The PDK used here is IHP SG13G2 with a modified .lib file: the timing, capacitance and power values were changed, while the .lef, .gds and wire RC files are unchanged. All results below are for the modified .lib, and differ from what the original PDK gives.

`config.mk`:
```
export PLATFORM = ihp-sg13g2
export DESIGN_NAME = vrf_banked
export DESIGN_NICKNAME = d
export VERILOG_FILES = /design/src/rtl/vrf_pkg.sv /design/src/rtl/vrf_clear_seq.sv /design/src/rtl/vrf_banked.sv
export SDC_FILE = /design/constraint.sdc
export NUM_CORES = 2
export LEC_CHECK = 0
export BUFFER_PORTS_ARGS = -buffer_cell sg13g2_buf_4
export CAP_MARGIN = 5
export CORE_ASPECT_RATIO = 0.6
export CORE_MARGIN = 25
export CORE_UTILIZATION = 60
export DETAILED_ROUTE_END_ITERATION = 12
export LIB_FILES = /design/modified/sg13g2_stdcell_typ_1p20V_25C.lib
export PLACE_DENSITY_LB_ADDON = 0.3
export SLEW_MARGIN = 5
export SYNTH_ARGS = -nofsm -noshare
export SYNTH_HDL_FRONTEND = slang
export SYNTH_SLANG_ARGS = --single-unit
```
`constraint.sdc`:
```
create_clock -name clk -period 1.1 [get_ports clk]
set_clock_uncertainty 0.1 [all_clocks]
set_input_delay 0.165 -clock clk [delete_from_list [all_inputs] [get_ports clk]]
set_output_delay 0.165 -clock clk [all_outputs]
set_load 0.01 [all_outputs]
```
`src/rtl/vrf_pkg.sv`:
```
// Shared definitions for the banked vector register file: default geometry,
// the clear-sequencer state type and the lane merge helper used by both the
// write path and the read bypass.
package vrf_pkg;

    // Default geometry: 16 registers of 4 x 32-bit lanes.
    localparam int VRF_NUM_REGS = 16;
    localparam int VRF_LANES    = 4;
    localparam int VRF_LANE_W   = 32;

    // Upper bounds for lane_merge operands; LANES*LANE_W must not exceed
    // VRF_MAX_DW and LANES must not exceed VRF_MAX_LANES.
    localparam int VRF_MAX_DW    = 1024;
    localparam int VRF_MAX_LANES = 32;

    // INIT: clear sequencer is zeroing the array. RUN: normal operation.
    typedef enum logic [0:0] {
        INIT = 1'b0,
        RUN  = 1'b1
    } vrf_state_t;

    // Merge two rows lane by lane: lanes whose mask bit is set come from
    // new_val, all others from old_val. Operands are zero-padded to the
    // maximum width by the caller; lane_w is the per-lane width in bits.
    // The lane mask is walked from its MSB with constant indices so the
    // function folds to plain wiring for a constant lane_w.
    function automatic logic [VRF_MAX_DW-1:0] lane_merge(
        input logic [VRF_MAX_DW-1:0]    old_val,
        input logic [VRF_MAX_DW-1:0]    new_val,
        input logic [VRF_MAX_LANES-1:0] mask,
        input int                       lane_w
    );
        logic [VRF_MAX_DW-1:0]    lane_ones;
        logic [VRF_MAX_DW-1:0]    bit_mask;
        logic [VRF_MAX_LANES-1:0] m;
        lane_ones = {VRF_MAX_DW{1'b1}} >> (VRF_MAX_DW - lane_w);
        bit_mask  = '0;
        m         = mask;
        for (int i = 0; i < VRF_MAX_LANES; i++) begin
            bit_mask = bit_mask << lane_w;
            if (m[VRF_MAX_LANES-1]) begin
                bit_mask = bit_mask | lane_ones;
            end
            m = m << 1;
        end
        return (old_val & ~bit_mask) | (new_val & bit_mask);
    endfunction

endpackage

```
`src/rtl/vrf_clear_seq.sv`:
```
// Clear sequencer for vrf_banked. After reset or a clr request it walks
// every register address once, emitting a clear-write strobe per edge, and
// raises ready on the edge that clears the last register.
module vrf_clear_seq
    import vrf_pkg::*;
#(
    parameter  int NUM_REGS = VRF_NUM_REGS,
    localparam int AW       = $clog2(NUM_REGS)
) (
    input  logic          clk,
    input  logic          rst_n,
    input  logic          clr,
    output vrf_state_t    state,
    output logic          ready,
    output logic          clr_we,
    output logic [AW-1:0] clr_addr
);

    localparam logic [AW-1:0] LAST_ADDR = AW'(NUM_REGS - 1);

    logic [AW-1:0] cnt;

    // State, clear counter and ready flag; reset beats clr, clr restarts the walk.
    always_ff @(posedge clk) begin
        if (!rst_n) begin
            state <= INIT;
            cnt   <= '0;
            ready <= 1'b0;
        end else if (clr) begin
            state <= INIT;
            cnt   <= '0;
            ready <= 1'b0;
        end else if (state == INIT) begin
            cnt <= cnt + 1'b1;
            if (cnt == LAST_ADDR) begin
                state <= RUN;
                ready <= 1'b1;
            end
        end
    end

    // Every INIT edge zeroes the register the counter points at.
    always_comb begin
        clr_we   = (state == INIT);
        clr_addr = cnt;
    end

endmodule

```
`src/rtl/vrf_banked.sv`:
```
// Banked vector register file: one storage bank per lane with per-lane
// write enables, two registered read ports and a hardware clear sequence.
// Optional feature macro: VRF_BYPASS_EN -- when defined, a read addressed
// to the register being written on the same edge returns the merged
// (post-write) row instead of the stored one.
module vrf_banked
    import vrf_pkg::*;
#(
    parameter  int NUM_REGS = VRF_NUM_REGS,
    parameter  int LANES    = VRF_LANES,
    parameter  int LANE_W   = VRF_LANE_W,
    localparam int AW       = $clog2(NUM_REGS),
    localparam int DW       = LANES * LANE_W
) (
    input  logic             clk,
    input  logic             rst_n,
    input  logic             clr,
    output logic             ready,
    input  logic             wre,
    input  logic [LANES-1:0] wmask,
    input  logic [AW-1:0]    a1,
    input  logic [AW-1:0]    a2,
    input  logic [AW-1:0]    a3,
    input  logic [DW-1:0]    wd3,
    output logic [DW-1:0]    rd1,
    output logic [DW-1:0]    rd2
);

    vrf_state_t    state;
    logic          clr_we;
    logic [AW-1:0] clr_addr;

    logic             user_we;
    logic [AW-1:0]    wr_addr;
    logic [LANES-1:0] lane_we;
    logic [DW-1:0]    wr_row;
    logic [DW-1:0]    row1;
    logic [DW-1:0]    row2;

    // Zero-padded operands and results of the shared lane merge helper.
    logic [VRF_MAX_DW-1:0]    wd_pad;
    logic [VRF_MAX_LANES-1:0] mask_pad;
    logic [VRF_MAX_DW-1:0]    user_full;
    logic [DW-1:0]            user_row;
`ifdef VRF_BYPASS_EN
    logic [VRF_MAX_DW-1:0]    row1_pad;
    logic [VRF_MAX_DW-1:0]    row2_pad;
    logic [VRF_MAX_DW-1:0]    byp1_full;
    logic [VRF_MAX_DW-1:0]    byp2_full;
    logic [DW-1:0]            byp1_row;
    logic [DW-1:0]            byp2_row;
`endif
    logic                     unused_pad_bits;

    vrf_clear_seq #(
        .NUM_REGS (NUM_REGS)
    ) u_clear_seq (
        .clk      (clk),
        .rst_n    (rst_n),
        .clr      (clr),
        .state    (state),
        .ready    (ready),
        .clr_we   (clr_we),
        .clr_addr (clr_addr)
    );

    // A user write is accepted only in RUN and loses to both reset and clr.
    always_comb begin
        user_we = rst_n && !clr && (state == RUN) && wre;
    end

    // Masked write data and (optionally) bypass rows via the lane merge helper.
    always_comb begin
        wd_pad                = '0;
        wd_pad[DW-1:0]        = wd3;
        mask_pad              = '0;
        mask_pad[LANES-1:0]   = wmask;
        user_full             = lane_merge('0, wd_pad, mask_pad, LANE_W);
        user_row              = user_full[DW-1:0];
`ifdef VRF_BYPASS_EN
        row1_pad              = '0;
        row1_pad[DW-1:0]      = row1;
        row2_pad              = '0;
        row2_pad[DW-1:0]      = row2;
        byp1_full             = lane_merge(row1_pad, wd_pad, mask_pad, LANE_W);
        byp2_full             = lane_merge(row2_pad, wd_pad, mask_pad, LANE_W);
        byp1_row              = byp1_full[DW-1:0];
        byp2_row              = byp2_full[DW-1:0];
        unused_pad_bits       = ^{user_full, byp1_full, byp2_full};
`else
        unused_pad_bits       = ^user_full;
`endif
    end

    // Single array write port: clear sequencer writes all lanes with zero,
    // otherwise the user write touches only its masked lanes.
    always_comb begin
        wr_addr = a3;
        wr_row  = user_row;
        lane_we = '0;
        if (clr_we) begin
            wr_addr = clr_addr;
            wr_row  = '0;
            lane_we = '1;
        end else if (user_we) begin
            lane_we = wmask;
        end
    end

    // One storage bank per lane; writes are per-lane enabled, reads are
    // assembled into full rows and captured by the read registers below.
    for (genvar gi = 0; gi < LANES; gi++) begin : g_lane
        logic [LANE_W-1:0] bank [NUM_REGS];

        // Lane write: commits on the edge, visible to reads on the next edge.
        always_ff @(posedge clk) begin
            if (lane_we[gi]) begin
                bank[wr_addr] <= wr_row[gi*LANE_W +: LANE_W];
            end
        end

        assign row1[gi*LANE_W +: LANE_W] = bank[a1];
        assign row2[gi*LANE_W +: LANE_W] = bank[a2];
    end

    // Registered read ports: zero in reset and INIT, stored (or bypassed) row in RUN.
    always_ff @(posedge clk) begin
        if (!rst_n) begin
            rd1 <= '0;
            rd2 <= '0;
        end else if (state != RUN) begin
            rd1 <= '0;
            rd2 <= '0;
        end else begin
`ifdef VRF_BYPASS_EN
            rd1 <= (user_we && (a3 == a1)) ? byp1_row : row1;
            rd2 <= (user_we && (a3 == a2)) ? byp2_row : row2;
`else
            rd1 <= row1;
            rd2 <= row2;
`endif
        end
    end

endmodule

```
`ihp-sg13g2_excerpts/config.mk`:
```
# From ihp-sg13g2/config.mk (excerpt)
# A value set with ?= is a default, which the design's own settings replace.
export DONT_USE_CELLS += \
sg13g2_lgcp_1 \
sg13g2_sighold \
sg13g2_slgcp_1 \
sg13g2_dfrbp_2
export IO_PLACER_V ?= Metal2
export IO_PLACER_H ?= Metal3
export CORE_MARGIN ?= 17.5
export PLACE_DENSITY ?= 0.65
export MIN_ROUTING_LAYER    ?= Metal2
export MAX_ROUTING_LAYER    ?= Metal5
```
`ihp-sg13g2_excerpts/tech.lef`:
```
# From ihp-sg13g2/lef/sg13g2_tech.lef (excerpt)
LAYER Metal1
  TYPE ROUTING ;
  DIRECTION HORIZONTAL ;
  PITCH 0.42 ;
  WIDTH 0.16 ;
END Metal1
LAYER Metal2
  TYPE ROUTING ;
  DIRECTION VERTICAL ;
  PITCH 0.48 ;
  WIDTH 0.20 ;
END Metal2
LAYER Metal3
  TYPE ROUTING ;
  DIRECTION HORIZONTAL ;
  PITCH 0.42 ;
  WIDTH 0.20 ;
END Metal3
LAYER Metal4
  TYPE ROUTING ;
  DIRECTION VERTICAL ;
  PITCH 0.48 ;
  WIDTH 0.20 ;
END Metal4
LAYER Metal5
  TYPE ROUTING ;
  DIRECTION HORIZONTAL ;
  PITCH 0.42 ;
  WIDTH 0.20 ;
END Metal5
# From ihp-sg13g2/lef/sg13g2_stdcell.lef (excerpt)
SITE CoreSite
  CLASS CORE ;
  SIZE 0.48 BY 3.78 ;
END CoreSite
```
`ihp-sg13g2_excerpts/setRC.tcl`:
```
# From ihp-sg13g2/setRC.tcl (excerpt)
# kohm/um and pF/um, for estimates until the routed wires are extracted.
set_layer_rc -layer Metal2 -resistance 2.53519E-03 -capacitance 1.69121E-04
set_layer_rc -layer Metal3 -resistance 1.54329E-03 -capacitance 1.82832E-04
set_layer_rc -layer Metal4 -resistance 6.31424E-04 -capacitance 1.66454E-04
set_layer_rc -layer Metal5 -resistance 6.84051E-04 -capacitance 8.57431E-05
set_wire_rc -signal -resistance 2.07259E-03 -capacitance 1.73072E-04
set_wire_rc -clock -resistance 2.48603E-03 -capacitance 1.44812E-04
```
`ihp-sg13g2_excerpts/modified/cells.lib`:
```
/* modified .lib (not the original values) */
/* An excerpt, not the whole library; the values are the modified ones that the flow read. It holds,
   for a selection of cell families, the type with the most total area after synthesis. It also
   covers part of the worst setup path after synthesis. Delay tables are given for some arcs of that
   path, cut to the rows and columns near its slews and loads. Of an arc's conditions, only those
   that set its delay on the path are kept. Further tables are examples, with their first few index
   points only. Everything else is left out. */
/* /design/modified/sg13g2_stdcell_typ_1p20V_25C.lib (modified) */
library (sg13g2_stdcell_typ_1p20V_25C) {
  delay_model : table_lookup;
  capacitive_load_unit (1,pf);
  leakage_power_unit : "1pW";
  time_unit : "1ns";
  voltage_unit : "1V";
  nom_voltage : 1.2;
  power_lut_template (POWER_7x7ds1) {
    variable_1 : input_transition_time;
    variable_2 : total_output_net_capacitance;
  }
  lu_table_template (TIMING_DELAY_7x7ds1) {
    variable_1 : input_net_transition;
    variable_2 : total_output_net_capacitance;
  }
  power_lut_template (passive_POWER_7x1ds1) {
    variable_1 : input_transition_time;
  }
  cell (sg13g2_a22oi_1) {
    area : 10.8486;
    cell_leakage_power : 140.254;
    pin (Y) {
      direction : "output";
      function : "!((A1*A2)+(B1*B2))";
      timing () {
        related_pin : "A2";
        timing_sense : negative_unate;
        timing_type : combinational;
        when : "(A1 * B1)";
        cell_rise (TIMING_DELAY_7x7ds1) {
          index_1 ("0.0186, 0.0966");
          index_2 ("0.001, 0.0234, 0.039");
          values ( \
            "0.0442018, 0.138362, 0.202782", \
            "0.0658348, 0.162685, 0.227503" \
          );
        }
      }
    }
    pin (A1) {
      direction : "input";
      capacitance : 0.00285532;
      rise_capacitance : 0.00283412;
      fall_capacitance : 0.00287652;
    }
    pin (A2) {
      direction : "input";
      capacitance : 0.00284803;
      rise_capacitance : 0.0028953;
      fall_capacitance : 0.00280078;
    }
    pin (B1) {
      direction : "input";
      capacitance : 0.00279484;
      rise_capacitance : 0.00292105;
      fall_capacitance : 0.00266864;
    }
    pin (B2) {
      direction : "input";
      capacitance : 0.00277416;
      rise_capacitance : 0.00283249;
      fall_capacitance : 0.00271584;
    }
  }
  cell (sg13g2_and2_1) {
    area : 9.072;
    cell_leakage_power : 143.114;
    pin (X) {
      direction : "output";
      function : "(A*B)";
      timing () {
        related_pin : "A";
        timing_sense : positive_unate;
        timing_type : combinational;
        cell_rise (TIMING_DELAY_7x7ds1) {
          index_1 ("0.0186, 0.0966, 0.174");
          index_2 ("0.001, 0.0234");
          values ( \
            "0.0377896, 0.0769967", \
            "0.0561377, 0.0958996", \
            "0.0681783, 0.108411" \
          );
        }
      }
    }
    pin (A) {
      direction : "input";
      capacitance : 0.00244086;
      rise_capacitance : 0.0024426;
      fall_capacitance : 0.00243911;
    }
    pin (B) {
      direction : "input";
      capacitance : 0.00243468;
      rise_capacitance : 0.00248592;
      fall_capacitance : 0.00238343;
    }
  }
  cell (sg13g2_buf_1) {
    area : 7.2576;
    cell_leakage_power : 75.0156;
    pin (X) {
      direction : "output";
      function : "A";
    }
    pin (A) {
      direction : "input";
      capacitance : 0.00185598;
      rise_capacitance : 0.00188004;
      fall_capacitance : 0.00183192;
    }
  }
  cell (sg13g2_buf_4) {
    area : 14.5152;
    pin (X) {
      direction : "output";
      function : "A";
      timing () {
        related_pin : "A";
        timing_sense : positive_unate;
        timing_type : combinational;
        cell_rise (TIMING_DELAY_7x7ds1) {
          index_1 ("0.0186, 0.0966, 0.174");
          index_2 ("0.001, 0.0936");
          values ( \
            "0.0389745, 0.0805596", \
            "0.0619091, 0.104145", \
            "0.078138, 0.121734" \
          );
        }
      }
    }
    pin (A) {
      direction : "input";
      capacitance : 0.00303576;
      rise_capacitance : 0.00316454;
      fall_capacitance : 0.00290699;
    }
  }
  cell (sg13g2_dfrbpq_1) {
    area : 48.9888;
    cell_leakage_power : 367.572;
    pin (Q) {
      direction : "output";
      function : "IQ";
      timing () {
        related_pin : "CLK";
        timing_sense : non_unate;
        timing_type : rising_edge;
        cell_rise (TIMING_DELAY_7x7ds1) {
          index_1 ("0.0186, 0.0966");
          index_2 ("0.001, 0.0234");
          values ( \
            "0.121923, 0.172814", \
            "0.151229, 0.202568" \
          );
        }
      }
    }
    pin (CLK) {
      direction : "input";
      capacitance : 0.00238192;
      rise_capacitance : 0.00255364;
      fall_capacitance : 0.00218159;
      internal_power () {
        rise_power (passive_POWER_7x1ds1) {
          index_1 ("0.0186, 0.0966, 0.174");
          values ( \
            "0.0132562, 0.0127926, 0.0128243" \
          );
        }
      }
    }
    pin (D) {
      direction : "input";
      capacitance : 0.00122087;
      rise_capacitance : 0.0012122;
      fall_capacitance : 0.00122956;
    }
    pin (RESET_B) {
      direction : "input";
      capacitance : 0.00437453;
      rise_capacitance : 0.00438307;
      fall_capacitance : 0.00436741;
    }
    ff (IQ,IQN) {
      clear : "RESET_B'";
      clocked_on : "CLK";
      next_state : "D";
    }
  }
  cell (sg13g2_inv_1) {
    area : 5.4432;
    cell_leakage_power : 64.8933;
    pin (Y) {
      direction : "output";
      function : "!(A)";
      timing () {
        related_pin : "A";
        timing_sense : negative_unate;
        timing_type : combinational;
        cell_fall (TIMING_DELAY_7x7ds1) {
          index_1 ("0.0186, 0.0966, 0.174");
          index_2 ("0.001, 0.0234");
          values ( \
            "0.0194861, 0.0707052", \
            "0.0388905, 0.115493", \
            "0.0493987, 0.148857" \
          );
        }
      }
    }
    pin (A) {
      direction : "input";
      capacitance : 0.00329757;
      rise_capacitance : 0.00335708;
      fall_capacitance : 0.00323807;
    }
  }
  cell (sg13g2_mux4_1) {
    area : 38.1024;
    cell_leakage_power : 292.934;
    pin (X) {
      direction : "output";
      function : "(A0*(!S0*!S1))+(A1*(S0*!S1))+(A2*(!S0*S1))+(A3*(S0*S1))";
      timing () {
        related_pin : "S0";
        timing_sense : negative_unate;
        timing_type : combinational;
        when : "(A2 * !A3 * S1)";
        cell_fall (TIMING_DELAY_7x7ds1) {
          index_1 ("0.0186, 0.0966, 0.174");
          index_2 ("0.001, 0.0234");
          values ( \
            "0.144178, 0.204076", \
            "0.173477, 0.233271", \
            "0.192167, 0.251896" \
          );
        }
      }
      internal_power () {
        related_pin : "S1";
        rise_power (POWER_7x7ds1) {
          index_1 ("0.0186, 0.0966");
          index_2 ("0.001, 0.0234");
          values ( \
            "0.00899813, 0.00936016", \
            "0.00935314, 0.00979165" \
          );
        }
      }
    }
    pin (A0) {
      direction : "input";
      capacitance : 0.00306064;
      rise_capacitance : 0.00310847;
      fall_capacitance : 0.00301281;
    }
    pin (A1) {
      direction : "input";
      capacitance : 0.00303571;
      rise_capacitance : 0.00308061;
      fall_capacitance : 0.00299083;
    }
    pin (A2) {
      direction : "input";
      capacitance : 0.00305916;
      rise_capacitance : 0.00310508;
      fall_capacitance : 0.00301323;
    }
    pin (A3) {
      direction : "input";
      capacitance : 0.00312709;
      rise_capacitance : 0.00317173;
      fall_capacitance : 0.00308244;
    }
    pin (S0) {
      direction : "input";
      capacitance : 0.00907366;
      rise_capacitance : 0.0108137;
      fall_capacitance : 0.00733359;
    }
    pin (S1) {
      direction : "input";
      capacitance : 0.00551985;
      rise_capacitance : 0.00558063;
      fall_capacitance : 0.00545908;
    }
  }
  cell (sg13g2_nand2_1) {
    area : 7.2576;
    cell_leakage_power : 84.4954;
    pin (Y) {
      direction : "output";
      function : "!(A*B)";
      timing () {
        related_pin : "A";
        timing_sense : negative_unate;
        timing_type : combinational;
        cell_rise (TIMING_DELAY_7x7ds1) {
          index_1 ("0.0186, 0.0966");
          index_2 ("0.001, 0.0234");
          values ( \
            "0.0165841, 0.063408", \
            "0.0319051, 0.0945445" \
          );
        }
      }
    }
    pin (A) {
      direction : "input";
      capacitance : 0.00308795;
      rise_capacitance : 0.00313257;
      fall_capacitance : 0.00304332;
    }
    pin (B) {
      direction : "input";
      capacitance : 0.00318659;
      rise_capacitance : 0.00331275;
      fall_capacitance : 0.00306041;
    }
  }
  cell (sg13g2_nor2b_1) {
    area : 9.072;
    cell_leakage_power : 136.771;
    pin (Y) {
      direction : "output";
      function : "!(A+!B_N)";
      timing () {
        related_pin : "A";
        timing_sense : negative_unate;
        timing_type : combinational;
        cell_rise (TIMING_DELAY_7x7ds1) {
          index_1 ("0.0186, 0.0966, 0.174");
          index_2 ("0.001, 0.0234");
          values ( \
            "0.0300237, 0.142875", \
            "0.049516, 0.172856", \
            "0.0600239, 0.201282" \
          );
        }
      }
    }
    pin (A) {
      direction : "input";
      capacitance : 0.00219261;
      rise_capacitance : 0.00224803;
      fall_capacitance : 0.00213718;
    }
    pin (B_N) {
      direction : "input";
      capacitance : 0.00169945;
      rise_capacitance : 0.0017221;
      fall_capacitance : 0.0016768;
    }
  }
  cell (sg13g2_o21ai_1) {
    area : 9.072;
    cell_leakage_power : 155.767;
    pin (Y) {
      direction : "output";
      function : "!((A1+A2)*B1)";
      timing () {
        related_pin : "A1";
        timing_sense : negative_unate;
        timing_type : combinational;
        cell_rise (TIMING_DELAY_7x7ds1) {
          index_1 ("0.0186, 0.0966, 0.174");
          index_2 ("0.001, 0.0234");
          values ( \
            "0.0401049, 0.134176", \
            "0.057209, 0.153619", \
            "0.0683304, 0.170259" \
          );
        }
      }
      internal_power () {
        related_pin : "B1";
        rise_power (POWER_7x7ds1) {
          index_1 ("0.0186, 0.0966");
          index_2 ("0.001, 0.0234, 0.039");
          values ( \
            "0.00153626, 0.00200214, 0.00199522", \
            "0.00139714, 0.00178803, 0.00182338" \
          );
        }
      }
    }
    pin (A1) {
      direction : "input";
      capacitance : 0.0028321;
      rise_capacitance : 0.00290991;
      fall_capacitance : 0.00275429;
    }
    pin (A2) {
      direction : "input";
      capacitance : 0.0028061;
      rise_capacitance : 0.00296313;
      fall_capacitance : 0.00264907;
    }
    pin (B1) {
      direction : "input";
      capacitance : 0.00269609;
      rise_capacitance : 0.00277168;
      fall_capacitance : 0.0026205;
    }
  }
  cell (sg13g2_or2_1) {
    area : 9.072;
    cell_leakage_power : 125.236;
    pin (X) {
      direction : "output";
      function : "(A+B)";
      timing () {
        related_pin : "A";
        timing_sense : positive_unate;
        timing_type : combinational;
        cell_rise (TIMING_DELAY_7x7ds1) {
          index_1 ("0.0186, 0.0966, 0.174");
          index_2 ("0.001, 0.0234");
          values ( \
            "0.0332564, 0.0721812", \
            "0.0551829, 0.0944165", \
            "0.0693232, 0.10907" \
          );
        }
      }
    }
    pin (A) {
      direction : "input";
      capacitance : 0.00239469;
      rise_capacitance : 0.00238552;
      fall_capacitance : 0.00240384;
    }
    pin (B) {
      direction : "input";
      capacitance : 0.00222821;
      rise_capacitance : 0.00227849;
      fall_capacitance : 0.00217791;
    }
  }
  cell (sg13g2_tiehi) {
    area : 7.2576;
    cell_leakage_power : 47.0335;
    pin (L_HI) {
      direction : "output";
      function : "1";
    }
  }
  cell (sg13g2_xnor2_1) {
    area : 14.5152;
    cell_leakage_power : 264.883;
    pin (Y) {
      direction : "output";
      function : "!(A^B)";
      timing () {
        related_pin : "A";
        timing_sense : non_unate;
        timing_type : combinational;
        cell_rise (TIMING_DELAY_7x7ds1) {
          index_1 ("0.0186, 0.0966, 0.174");
          index_2 ("0.001, 0.0234");
          values ( \
            "0.0429729, 0.147268", \
            "0.0647309, 0.172681", \
            "0.0782473, 0.19463" \
          );
        }
      }
    }
    pin (A) {
      direction : "input";
      capacitance : 0.00640884;
      rise_capacitance : 0.00644668;
      fall_capacitance : 0.006371;
    }
    pin (B) {
      direction : "input";
      capacitance : 0.00580067;
      rise_capacitance : 0.00582496;
      fall_capacitance : 0.00577639;
    }
  }
}
```
(results with the modified .lib)
# Use of the excerpt's cells after synthesis
synth_cell_usage:
  columns: ["cell", "n", "total_area_um2"]
  rows:
  - ["dfrbpq_1", 2310, 113164.1]
  - ["mux4_1", 848, 32310.8]
  - ["o21ai_1", 2581, 23414.8]
  - ["buf_1", 1796, 13034.6]
  - ["nand2_1", 1749, 12693.5]
  - ["buf_4", 314, 4557.8]
  - ["a22oi_1", 213, 2310.8]
  - ["and2_1", 106, 961.6]
  - ["nor2b_1", 60, 544.3]
  - ["inv_1", 49, 266.7]
  - ["xnor2_1", 2, 29.0]
  - ["or2_1", 1, 9.1]
  - ["tiehi", 1, 7.3]
  - ["other types (20)", 2505, 38546.9]
  - ["all cells", 12535, 241851.5]

# Cell delays on the worst setup path before layout
# OpenSTA, ideal clock, no wires.
synth_path_start:
  kind: "input to register"
  port_arrival_ns: 0.1650
synth_path_arcs:
  columns: ["cell", "pins", "edges", "in_slew_ns", "load_pF", "arc_delay_ns"]
  rows:
  - ["buf_4", "A->X", "rise->rise", 0.0000, 0.0236, 0.0436]
  - ["buf_8", "A->X", "rise->rise", 0.0220, 0.0401, 0.0400]
  - ["buf_2", "A->X", "rise->rise", 0.0184, 0.0865, 0.0999]
  - ["mux4_1", "S0->X", "rise->fall", 0.1014, 0.0030, 0.1800]
  - ["mux2_1", "A0->X", "fall->fall", 0.0287, 0.0028, 0.0794]
  - ["a22oi_1", "A2->Y", "fall->rise", 0.0258, 0.0034, 0.0561]
  - ["inv_1", "A->Y", "rise->fall", 0.0500, 0.0012, 0.0279]
synth_capture:
  arrival_time_ns: 0.6920
  required_ns: 0.9091
  path_slack_ns: 0.2171

(results with the modified .lib)
==> impl_metrics.toml <==
[place]
place_area_um2 = 247500
port_buffers = 404
place_congestion = 0.5193
hpwl_um = 452300

[setup_path]
start_kind = "input port"
cp_max_fo = 8
worst_r2r_endpoint = "g_lane[1].bank[11][30]"
critPathCaptureType = "register"
cp.required_ns = 1.12
crit_type = "input port to register"
worstPathArrival_ns = 1.19
crit_path_start = "clr"
reg2regPathDepth = 10
r2r_start = "u_clear_seq.state"
r2r_slack_ns = 0.04

[sta]
drv_fanout = 1
slew_headroom = 0.8816
finalSetupViolations = 467
setup_ws_ns = -0.07126
hold_viol_final = 0
finalHoldWorstSlack_ns = 0.1101
fin_crit_sh = 1.065
fmax_mhz = 853.8
drv_slew = 0
worst_pin_slew_ns = 0.2968
rsz0062_at_grt = "true"
finalCriticalPeriod_ns = 1.171

[routing]
drt-initial-drc-count = 7275
wirelength_um = 574000
drc = 0
drt_first_pass_iters = 5
vias_per_cell = 6.391
wl_metal4_um = 34240
wl_metal3_um = 272100
ant_nets = 0
vias = 98678
drt-metal2-wl_um = 266500
wl_per_cell_um = 37.17

[hold_path]
hold_class = "register to register"
whs_path_depth = 2
min-delay-start = "g_lane[1].bank[13][3]"
worst_hold_path.endpoint = "g_lane[1].bank[13][3]"

[clock_tree]
clockRootBuffer = "buf_16"
cts_made_buffers = 362
clk_latency_ns = 0.22
cts.sinks = 2310
cts_tree = "done"
cts.htree.levels = 6
clock_path_buffers = 4
clk_pin_slew_ns = 0.01

[logic_synthesis]
synth-seq-area-share = 0.4679
ys_ff_latch = 2310
syn_area_per_cell_um2 = 19.29
yosysUniqueCellTypes = 33
synthTopCellsByArea = "dfrbpq_1 47%, mux4_1 13%, o21ai_1 9.7%"
yosysTopAreaCell = "dfrbpq_1"
syn_inst = 12535
syn_area_um2 = 241900
synth_top_area_share = 0.4679
yosysWarnings = 1

[die]
taps = 0
die_w_um = 869.7
rows = 129
ios = 405
die_area_um2 = 471200
die_h_um = 541.8
core_um2 = 399300
start_util = 0.6057

[pwr]
seq_power_share = 0.639
leakagePower_nw = 8093
p_total_w = 0.2153
internal_power_w = 0.1864
p_switching_w = 0.02893
p_clk_frac = 0.316
power-per-cell-area_nw_per_um2 = 802.8
power_switching_share = 0.1343
vdd_drop_max_v = 0.04555
pwr-share-comb = 0.046

[final_layout]
syn_to_final_growth_pct = 10.91
fin_area_um2 = 268200
drive_gt1_frac = 0.1769
final_core_util = 0.6718
nNetsFinal = 15556

[status]
violations = "fanout limit, setup timing"
status = "finished with violations"

[grt]
grt_pass1_wl_um = 817800
grtUsageTotal = 0.1497
overflow = 0
grt_pass1_vias = 98115
antenna_found_initial = 2
grt_max_degree = 9

[flow_run]
max-cap-violations = 0
-- state kept, by name, indices dropped and copies added (netlist names) --
register / cells
g_lane.bank: 2048
rd1: 128
u_clear_seq.state: 1
u_clear_seq.clr_addr: 4
u_clear_seq.ready: 1
rd2: 128
-- Yosys cell counts --
master / number
o21ai_1: 2581
dfrbpq_1: 2310
buf_1: 1796
nand2_1: 1749
mux4_1: 848
nand2_2: 545
buf_2: 438
nand2b_1: 318
buf_4: 314
buf_16: 254
buf_8: 235
mux2_1: 224
a22oi_1: 213
a21oi_1: 200
nand3_1: 145
and2_1: 106
nor2_1: 66
nor2b_1: 60
inv_1: 49
a221oi_1: 36
nor3_1: 18
nand3b_1: 6
nor3_2: 6
inv_2: 4
nand2b_2: 3
a21o_1: 2
nor2_2: 2
xnor2_1: 2
and3_1: 1
inv_4: 1
or2_1: 1
tiehi: 1
xor2_1: 1
-- area by class of cell --
class	instances	area, µm²
diodes	3	16.33
clock buffers	393	17830
tie cells	2310	16770
fillers	17987	131100
inverters	54	306.6
repair buffers	3237	30370
clock inverters	1	7.258
flip-flops and latches	2310	113200
multi-input cells	7133	89790
-- critical path, cell delays in order --
cell,delay [ns]
dlygate4sd3_1,0.20
buf_4,0.04
nand3b_1,0.06
buf_2,0.10
buf_2,0.06
o21ai_1,0.09
buf_1,0.07
nand3_1,0.09
buf_1,0.05
buf_2,0.08
buf_1,0.10
o21ai_1,0.07
-- timing repair --
action	in CTS	in global routing
gates resized for setup	13	87
hold buffers	134	0
endpoints found under the setup margin	436	1162
pin swaps	9	19
setup buffers	11	29
endpoints found under the hold margin	1937	0
-- how the worst max path moves through the flow --
| stage | end | slack, ns | cells after the start |
|---|---|---|---|
| 5_1_grt | g_lane[0].bank[5][26] | -0.02 | 13 |
| 3_5_place_dp | rd2[30] | -0.22 | 8 |
| 3_3_place_gp | rd1[17] | -0.23 | 9 |
| 6_report | g_lane[1].bank[0][27] | -0.07 | 12 |
| 2_1_floorplan | rd2[31] | 0.22 | 7 |
| 4_1_cts | rd2[30] | 0.001 | 8 |
-- kinds of logic after synthesis --
family                    after synthesis  synth area share
AOI/OAI and AO/OA                    3032            0.1161
xor gates and xnor gates                3         0.0001801
buffers and inverters                3091            0.1610
DFF                                  2310            0.4679
muxes                                1072            0.1504
other                                   1        0.00003001
and+or+nand+nor                      3026            0.1043
-- power by group through the flow --
stage                     Sequential (W)  Clock (W)  Combinational, W
after detailed placement           0.138          0           0.00918
after global routing               0.137     0.0706            0.0103
after CTS                          0.138     0.0675           0.00947
after floorplan                    0.138          0           0.00786
final                              0.138     0.0680           0.00981
after global placement             0.138          0           0.00905
-- routing by layer --
layer    GRT usage  part of all wire  up-vias
Metal1           -                 -    47817
Metal2      0.3340              0.46    46493
Metal3      0.2613              0.47     4261
Metal4    0.009609             0.060      107
Metal5  0.00007805            0.0021        -
-- per-stage QoR --
stage / TNS [ns] / worst slack [ns] / cells
2_1_floorplan: 0 / 0.2171 / 14844
3_3_place_gp: -24.08 / -0.2258 / 14871
3_5_place_dp: -37.58 / -0.2155 / 14871
4_1_cts: 0 / 0.0009933 / 15409
5_1_grt: -0.2770 / -0.02153 / 15438
6_report: -7.405 / -0.07126 / 15441
-- cells in the final DEF (no fill, tap or decap), types with 2 or more instances in the layout --
cell type,count
nand3b_1,6
antennanp,3
nand3_1,145
inv_2,5
and2_1,106
nand2_1,1746
a221oi_1,36
a21o_2,2
mux4_1,848
xnor2_1,2
a22oi_1,213
dlygate4sd3_1,134
nor3_2,7
nand2b_2,3
nor2b_1,59
tiehi,2310
nor3_1,17
buf_16,393
o21ai_1,2581
nor2_2,5
nor2_1,63
mux2_1,224
nand2_2,548
buf_2,1312
dfrbpq_2,2
buf_4,452
inv_1,49
nand2b_1,318
buf_1,1339
a21oi_1,200
dfrbpq_1,2308
No activity file was read; power rests on OpenSTA's default activity.
